File: config.mk
export PLATFORM = ihp-sg13g2
export DESIGN_NAME = full_st1_tap_src
export DESIGN_NICKNAME = d
export VERILOG_FILES = /design/src/rtl/full_st1_tap_src.sv
export SDC_FILE = /design/constraint.sdc
export NUM_CORES = 1
export LEC_CHECK = 0
export ABC_AREA = 1
export BUFFER_PORTS_ARGS = -buffer_cell sg13g2_buf_2
export CAP_MARGIN = 15
export CORE_ASPECT_RATIO = 0.9
export CORE_MARGIN = 20
export CORE_UTILIZATION = 35
export CTS_BUF_LIST = sg13g2_buf_8
export DETAILED_ROUTE_END_ITERATION = 12
export GPL_ROUTABILITY_DRIVEN = 0
export PLACE_DENSITY_LB_ADDON = 0.05
export SETUP_SLACK_MARGIN = 0.1
export SLEW_MARGIN = 10
export SYNTH_ARGS = -nofsm -noshare
export SYNTH_HDL_FRONTEND = slang
export SYNTH_SLANG_ARGS = --single-unit
File: constraint.sdc
create_clock -name clk -period 1.6 [get_ports clk]
set_input_delay 0.16 -clock clk [delete_from_list [all_inputs] [get_ports clk]]
set_output_delay 0.16 -clock clk [all_outputs]
set_load 0.05 [all_outputs]
File: src/rtl/full_st1_tap_src.sv
// Tap-word stream source for full_st1: a host-loaded register bank is streamed over the
// vld/fst/rdy handshake for a programmed length and number of passes.
module full_st1_tap_src #(
  parameter int DEPTH  = 24,
  parameter int ADDR_W = 5
) (
  input  logic              clk,
  input  logic              reset,
  input  logic              wr_en,
  input  logic [ADDR_W-1:0] wr_addr,
  input  logic [31:0]       wr_data,
  input  logic              start,
  input  logic [ADDR_W:0]   len,
  input  logic [3:0]        passes,
  output logic [31:0]       tap_in,
  output logic              tap_in_fst,
  output logic              tap_in_vld,
  input  logic              tap_in_rdy,
  output logic              busy,
  output logic              done,
  output logic              wr_err
);

  typedef enum logic [0:0] {IDLE = 1'b0, SEND = 1'b1} state_t;

  localparam logic [ADDR_W:0]   DEPTH_L = (ADDR_W+1)'(DEPTH);
  localparam logic [ADDR_W-1:0] IDX_ONE = ADDR_W'(1'b1);
  localparam logic [ADDR_W:0]   LEN_ONE = (ADDR_W+1)'(1'b1);

  logic [31:0]       bank_r [DEPTH];
  state_t            state_r, state_s;
  logic [ADDR_W-1:0] idx_r, idx_s;
  logic [3:0]        pass_r, pass_s;
  logic [ADDR_W:0]   len_r, len_s;
  logic [3:0]        passes_r, passes_s;
  logic [31:0]       tap_r, tap_s;
  logic              fst_r, fst_s;
  logic              vld_r, vld_s;
  logic              busy_r, busy_s;
  logic              done_r, done_s;
  logic              wr_err_r, wr_err_s;

  logic              xfer_s;
  logic              last_word_s;
  logic              last_pass_s;
  logic              start_ok_s;
  logic [ADDR_W-1:0] idx_inc_s;

  assign xfer_s      = vld_r & tap_in_rdy;
  assign last_word_s = ({1'b0, idx_r} == (len_r - LEN_ONE));
  assign last_pass_s = (pass_r == (passes_r - 4'd1));
  assign start_ok_s  = (len != {(ADDR_W+1){1'b0}}) && (len <= DEPTH_L) && (passes != 4'd0);
  assign idx_inc_s   = idx_r + IDX_ONE;

  // Host write port; the bank is deliberately left out of reset so taps survive it.
  always_ff @(posedge clk) begin
    if (wr_en && !busy_r && ({1'b0, wr_addr} < DEPTH_L)) begin
      bank_r[wr_addr] <= wr_data;
    end
  end

  // Next-state and next-output logic; the output word is fetched with the next index so
  // back-to-back transfers need no bubble.
  always_comb begin
    state_s  = state_r;
    idx_s    = idx_r;
    pass_s   = pass_r;
    len_s    = len_r;
    passes_s = passes_r;
    tap_s    = tap_r;
    fst_s    = fst_r;
    vld_s    = vld_r;
    busy_s   = busy_r;
    done_s   = 1'b0;
    wr_err_s = wr_err_r | (wr_en & busy_r);
    case (state_r)
      IDLE: begin
        if (start && start_ok_s) begin
          state_s  = SEND;
          len_s    = len;
          passes_s = passes;
          idx_s    = {ADDR_W{1'b0}};
          pass_s   = 4'd0;
          tap_s    = bank_r[{ADDR_W{1'b0}}];
          fst_s    = 1'b1;
          vld_s    = 1'b1;
          busy_s   = 1'b1;
          wr_err_s = 1'b0;
        end else if (start) begin
          done_s = 1'b1;
        end else begin
          state_s = IDLE;
        end
      end
      SEND: begin
        if (xfer_s && last_word_s && last_pass_s) begin
          state_s = IDLE;
          vld_s   = 1'b0;
          fst_s   = 1'b0;
          busy_s  = 1'b0;
          done_s  = 1'b1;
        end else if (xfer_s && last_word_s) begin
          idx_s  = {ADDR_W{1'b0}};
          pass_s = pass_r + 4'd1;
          tap_s  = bank_r[{ADDR_W{1'b0}}];
          fst_s  = 1'b1;
        end else if (xfer_s) begin
          idx_s = idx_inc_s;
          tap_s = bank_r[idx_inc_s];
          fst_s = 1'b0;
        end else begin
          state_s = SEND;
        end
      end
      default: begin
        state_s = IDLE;
        vld_s   = 1'b0;
        fst_s   = 1'b0;
        busy_s  = 1'b0;
      end
    endcase
  end

  // State, counters and registered outputs.
  always_ff @(posedge clk or posedge reset) begin
    if (reset) begin
      state_r  <= IDLE;
      idx_r    <= {ADDR_W{1'b0}};
      pass_r   <= 4'd0;
      len_r    <= {(ADDR_W+1){1'b0}};
      passes_r <= 4'd0;
      tap_r    <= 32'd0;
      fst_r    <= 1'b0;
      vld_r    <= 1'b0;
      busy_r   <= 1'b0;
      done_r   <= 1'b0;
      wr_err_r <= 1'b0;
    end else begin
      state_r  <= state_s;
      idx_r    <= idx_s;
      pass_r   <= pass_s;
      len_r    <= len_s;
      passes_r <= passes_s;
      tap_r    <= tap_s;
      fst_r    <= fst_s;
      vld_r    <= vld_s;
      busy_r   <= busy_s;
      done_r   <= done_s;
      wr_err_r <= wr_err_s;
    end
  end

  assign tap_in     = tap_r;
  assign tap_in_fst = fst_r;
  assign tap_in_vld = vld_r;
  assign busy       = busy_r;
  assign done       = done_r;
  assign wr_err     = wr_err_r;

endmodule

# Word level (Yosys, flattened, before mapping)
# Memories as Yosys holds them, arrays and structs flattened.
# Cells that the tools add are included.
# totals
ff_bits	56
mem_bits_rw	768
wordCells	76
n_memories	1
# memory_table
name	depth	word_bits	read_ports	rd_clocked_by_memory_dff	wr	line_no	text
bank_r	24	32	2	0	1	30	logic [31:0] bank_r [DEPTH];
# op_classes
add_sub_neg	4
magnitude_cmp	2
eq_ne	8
n_mux	32
n_bitwise	4
reduce_logical	15
# ops
op	count
32-bit 2-to-1 mux	4
32-bit one-hot mux with 2 select lines	1
5-bit 2-to-1 mux	4
1-bit 2-to-1 mux	14
4-bit 2-to-1 mux	3
5-bit one-hot mux with 2 select lines	1
1-bit one-hot mux with 2 select lines	4
4-bit one-hot mux with 2 select lines	1
1-bit logical AND	7
5-bit by 6-bit == test with 1-bit output	1
6-bit by 5-bit less-or-equal comparator with 1-bit output (second input constant)	1
2-bit AND reduction	3
3-bit AND reduction	2
6-bit nonzero test	1
6-bit by 1-bit subtractor with 6-bit output (second input constant)	1
5-bit by 1-bit adder with 5-bit output (second input constant)	1
5-bit < comparator (second input constant)	1
4-bit by 1-bit adder with 4-bit output (second input constant)	1
4-bit == test	1
2-bit by 1-bit != test with 1-bit output (second input constant)	2
2-bit != test (second input constant)	2
4-bit by 1-bit != test with 1-bit output (second input constant)	1
4-bit nonzero test	1
4-bit by 1-bit subtractor with 4-bit output (second input constant)	1
other kinds (5)	6

# Logic depth before layout (Yosys ltp)
# logic_depth
ltp_word	6
mapped_depth	17
depth_no_buf	13

# Worst setup path before layout
# No wires, ideal clock.
# synth_path
kind	register to register
from	register busy (netlist name)
to	register tap_r[10], in the netlist tap_in[10]
setup_time_ns	0.120
t_arrival_ns	1.275
required_time_ns	1.480
path_slack_ns	0.206
path_stages_with_launch	17
n_path_buf	3
period_less_slack_ns	1.394
cell_sequence	dfrbpq_1 > nand2_1 > inv_1 > nand2_1 > nor2_1 > nand2_1 > nor2_1 > nand2_1 > nor2_2 > buf_8 > nand2_2 > nand2_2 > buf_8 > buf_4 > nor2_1 > nand2_1 > nand2_1
# synth_rtl
item	line_no	text
to (signal assigned)	144	tap_r <= tap_s;
to (decl)	36	logic [31:0] tap_r, tap_s;

# Worst setup path in the final report
# layout_path
from	register idx_r[1]
to	register tap_r[16], in the netlist tap_in[16]
# layout_between
elab_chain_cells	6
# layout_lines
item	line_no	text
from (decl)	32	logic [ADDR_W-1:0] idx_r, idx_s;
from (signal assigned)	128	idx_r <= {ADDR_W{1'b0}};
from (signal assigned)	140	idx_r <= idx_s;
5-bit by 1-bit adder with 5-bit output	53	assign idx_inc_s = idx_r + IDX_ONE;
memory 24 x 32 bit	-	
32-bit 2-to-1 mux	107	end else if (xfer_s) begin
32-bit 2-to-1 mux	102	end else if (xfer_s && last_word_s) begin
32-bit 2-to-1 mux	96	if (xfer_s && last_word_s && last_pass_s) begin
32-bit one-hot mux with 2 select lines	76	case (state_r)
# Several ways; a longest one is shown, not always the timed one. The select of a mux whose other input is x is not followed.
# A chain may end at the register's enable or synchronous reset.

==> impl_summary.log <==
INFO  metric postSynthAreaPerCell = 15.6 um2
INFO  metric synthCells = 4630
INFO  metric layout_setup_ws = -0.0209 ns
INFO  metric result_of_the_run = complete, but fails checks
INFO  metric commonest_non_fill_non_tap_cell_in_the_layout = nand2_1
INFO  metric seq_area_frac_synth = 56.0%
INFO  metric firstDrtPassIters = 5
INFO  metric grt_pass1_wl = 278000 um
INFO  metric path_buf_inv = 6
INFO  metric worst_r2r_endpoint = tap_in[16]
INFO  metric cp-start-kind = flip-flop
INFO  metric hp-start = wr_data[24]
INFO  metric htree_num_levels = 4
INFO  metric rr_startpoint = idx_r[1]
INFO  metric place_hpwl = 151000 um
INFO  metric postSynthRegisterBits = 824
INFO  metric clkTransAtPathRegs = 0.04 ns
INFO  metric cts.sinks = 824
INFO  metric tritoncts.num_buffers = 121
INFO  metric synth_warnings = 1
INFO  metric fmax = 617 MHz
INFO  metric overflow = 0
INFO  metric synth_area_leaders = dfrbpq_1 (56%), nand2_1 (16%), o21ai_1 (12%), buf_4 (2.2%), buf_2 (2.0%)
INFO  metric p_leak = 7480 nW
INFO  metric min_path_type = input port to flip-flop
INFO  metric worst_hold_path.endpoint = bank_r[20][24]
INFO  metric num-nets-final = 6165
INFO  metric timing.final.hold_violations = 0
INFO  metric fanout_violations = 1
INFO  metric fin_skew = 0.0195 ns
INFO  metric yosys.cell_types.count = 30
INFO  metric hold_path_depth = 3
INFO  metric layout_min_cycle_time = 1.62 ns
INFO  metric n_tap_cell = 0
INFO  metric postLayoutCoreUtil = 45.6%
INFO  metric worst-r2r-cell-count = 16
INFO  metric timing.critical_path.required = 1.91 ns
INFO  metric cts_tree = built
INFO  metric critPathTopFamily = simple AND/OR/NAND/NOR gates
INFO  metric detail_route.wl_per_cell = 32.0 um
INFO  metric grt_antenna_before_repair = 0
INFO  metric timing.critical_path.fanout_max = 6
INFO  metric final.period_utilization = 101%
INFO  metric max-cap-violations = 0
INFO  metric part_of_the_total_power_dissipated_in_the_clock_network = 18.3%
INFO  metric dpl_worst_slack = -0.229 ns
INFO  metric max-vdd-ir-drop = 0.0202 V
INFO  metric crit_path_category = flip-flop to flip-flop
INFO  metric worst-r2r-setup-slack = -0.02 ns
INFO  metric cp_cell_sequence = nand2_2, inv_4, nand2_2, nor2_2, xnor2_1, buf_8, buf_8, nand2_2, nor2b_2, buf_8, nor3_2, buf_2, nand2_2, buf_8, nand2_2, nand2_1
INFO  metric power_report.internal_total = 0.0462 W
INFO  metric switching_share = 26.4%
INFO  metric num_vias = 33900
INFO  metric vias_per_cell = 5.54
INFO  metric crit_path_max_incr_delay = 0.24 ns
INFO  metric grt_util_all_layers = 10.2%
INFO  metric worstPathArrival = 1.93 ns
INFO  metric die_y_extent = 471 um
INFO  metric sequential_cell_area = 0.0404 mm2
INFO  metric grt_max_degree = 17
INFO  metric cellPowerDensity = 674 mW/mm2
INFO  metric rsz0062_at_grt = true
INFO  metric initialDrtViolationCount = 1435
INFO  metric diodes = 0
INFO  metric share_seq_of_total_power = 53.9%
INFO  metric die_area = 0.244 mm2
INFO  metric layout.cells.most_common_list = nand2_1 (1469), o21ai_1 (954), dfrbpq_1 (820), tiehi (768), buf_8 (336)
INFO  metric synth.cell_area = 0.0721 mm2
INFO  metric endpoint_kind = flip-flop
INFO  metric area.growth.synth_to_final = 29.3%
INFO  metric cts-root-buf = buf_8
INFO  metric power.combinational.fraction = 27.9%
INFO  metric cts.path.max_buffers = 3
INFO  metric worst_slew_margin_rel = 79.4%
INFO  metric critPathSlowestCell = dfrbpq_2
INFO  metric violated_checks = max-fanout violations, negative setup slack
INFO  metric fillCellCount = 12400
INFO  metric layout-drive-gt1-share = 15.7%
INFO  metric grt_pass1_vias = 34800
INFO  metric drtAntennaViolNets = 0
INFO  metric synthDominantAreaCellType = dfrbpq_1
INFO  metric finalMaxSlewViolations = 0
INFO  metric initial_utilization = 35.3%
INFO  metric drcViolationCount = 0
INFO  metric multi_input_comb_area = 0.0264 mm2
INFO  metric cp_common_cell = nand2_2
INFO  metric placement_rows = 113
INFO  metric chipWidth = 518 um
INFO  metric synth.top_cell.area_share = 56.0%
INFO  metric netSwitchingPower = 0.0165 W
INFO  metric clk_latency = 0.43 ns
INFO  metric io_buffers = 88
INFO  metric core-area = 0.204 mm2
INFO  metric worst-slew-pin-transition = 0.517 ns
INFO  metric final-setup-viol-count = 1
INFO  metric num_io_pins = 89
INFO  metric wirelength = 196000 um
==> cells in the mapped netlist (all sizes together) <==
cell type and n:
a21o 2, a21oi 54, a22oi 108, and2 1, buf 388, dfrbpq 824, inv 262, mux2 2
nand2 1574, nand2b 8, nand3 114, nand4 4, nor2 172, nor2b 92, nor3 58, nor4 1
o21ai 954, tiehi 1, xnor2 10, xor2 1
==> cell type report <==
cell class / count / share of cell area, %
Multi-Input combinational cell: 3155 / 28.3
Clock inverter: 3 / 0.0312
Timing Repair Buffer: 981 / 17.5
Inverter: 262 / 1.59
Clock buffer: 129 / 3.27
Tie cell: 768 / 5.98
Sequential cell: 824 / 43.3
==> sequential cells by signal, indices dropped and copies added (netlist names) <==
name / flops
state_r: 1
idx_r: 5
done: 1
wr_err: 1
passes_r: 4
tap_in: 32
busy: 1
pass_r: 4
len_r: 6
bank_r: 768
tap_in_fst: 1
==> metrics by stage <==
step	std cells	area (um2)	hold slack [ns]	TNS (ns)	total power, W
after global routing	6122	93200	0.0294	-1.63	0.0656
after floorplan	5397	77600	0.266	0	0.0423
after CTS	6086	90200	0.00216	0	0.0623
after global placement	5913	85400	0.274	-3.58	0.0496
final	6122	93200	0.103	-0.0209	0.0628
after detailed placement	5913	85400	0.278	-3.61	0.0496
==> power by group through the flow <==
stage                     combinational [W]  clock, W  sequential, W
after floorplan                     0.00828         0         0.0340
after global placement               0.0155         0         0.0341
after detailed placement             0.0155         0         0.0341
after CTS                            0.0169    0.0116         0.0338
after global routing                 0.0192    0.0124         0.0341
final                                0.0175    0.0115         0.0338
==> routing by layer <==
metal / global-route usage, % / wire, um / vias up
Metal5: 0 / 4 / -
Metal4: 0.185 / 3060 / 2
Metal3: 18.3 / 94500 / 387
Metal2: 22.6 / 98400 / 15600
Metal1: - / - / 17900
==> how the worst max path moves through the flow <==
stage | from | endpoint | slack, ns | depth (start not counted)
floorplan | busy | tap_in[10] | 0.21 | 16
global placement | idx_r[1] | tap_in[7] | -0.25 | 16
detailed placement | idx_r[0] | tap_in[5] | -0.23 | 16
CTS | idx_r[0] | tap_in[5] | 0.03 | 15
global route | idx_r[0] | tap_in[5] | -0.09 | 15
finish | idx_r[1] | tap_in[16] | -0.02 | 16
==> worst reg2reg max path: cells and delay by family, from the launching register on <==
kind / cells / stage delay [ns]
AND/OR/NAND/NOR: 9 / 0.56
buffers and inverters: 6 / 0.53
flip-flops: 1 / 0.24
XOR/XNOR: 1 / 0.18
==> repair_timing <==
| action | 4_1_cts | 5_1_grt |
|---|---|---|
| hold buffers | 20 | 6 |
| resized for setup | 197 | 269 |
| cloned | 0 | 0 |
| endpoints found under the hold margin | 34 | 15 |
| setup endpoints to repair | 166 | 335 |
| pin swaps | 42 | 51 |
| setup buffers | 21 | 30 |
==> cells by family (layout without fill, tap and decap cells) <==
| group | Yosys count | after routing | share of synthesized area (%) |
|---|---|---|---|
| other | 1 | 768 | 0.0101 |
| multiplexers | 2 | 2 | 0.0503 |
| XOR/XNOR | 11 | 11 | 0.222 |
| AND/OR/NAND/NOR | 2024 | 2024 | 21.2 |
| AO/OA/AOI/OAI | 1118 | 1118 | 14.4 |
| buffers and inverters | 650 | 1375 | 8.12 |
| flip-flops | 824 | 824 | 56.0 |
No activity file was read; power rests on OpenSTA's default activity.
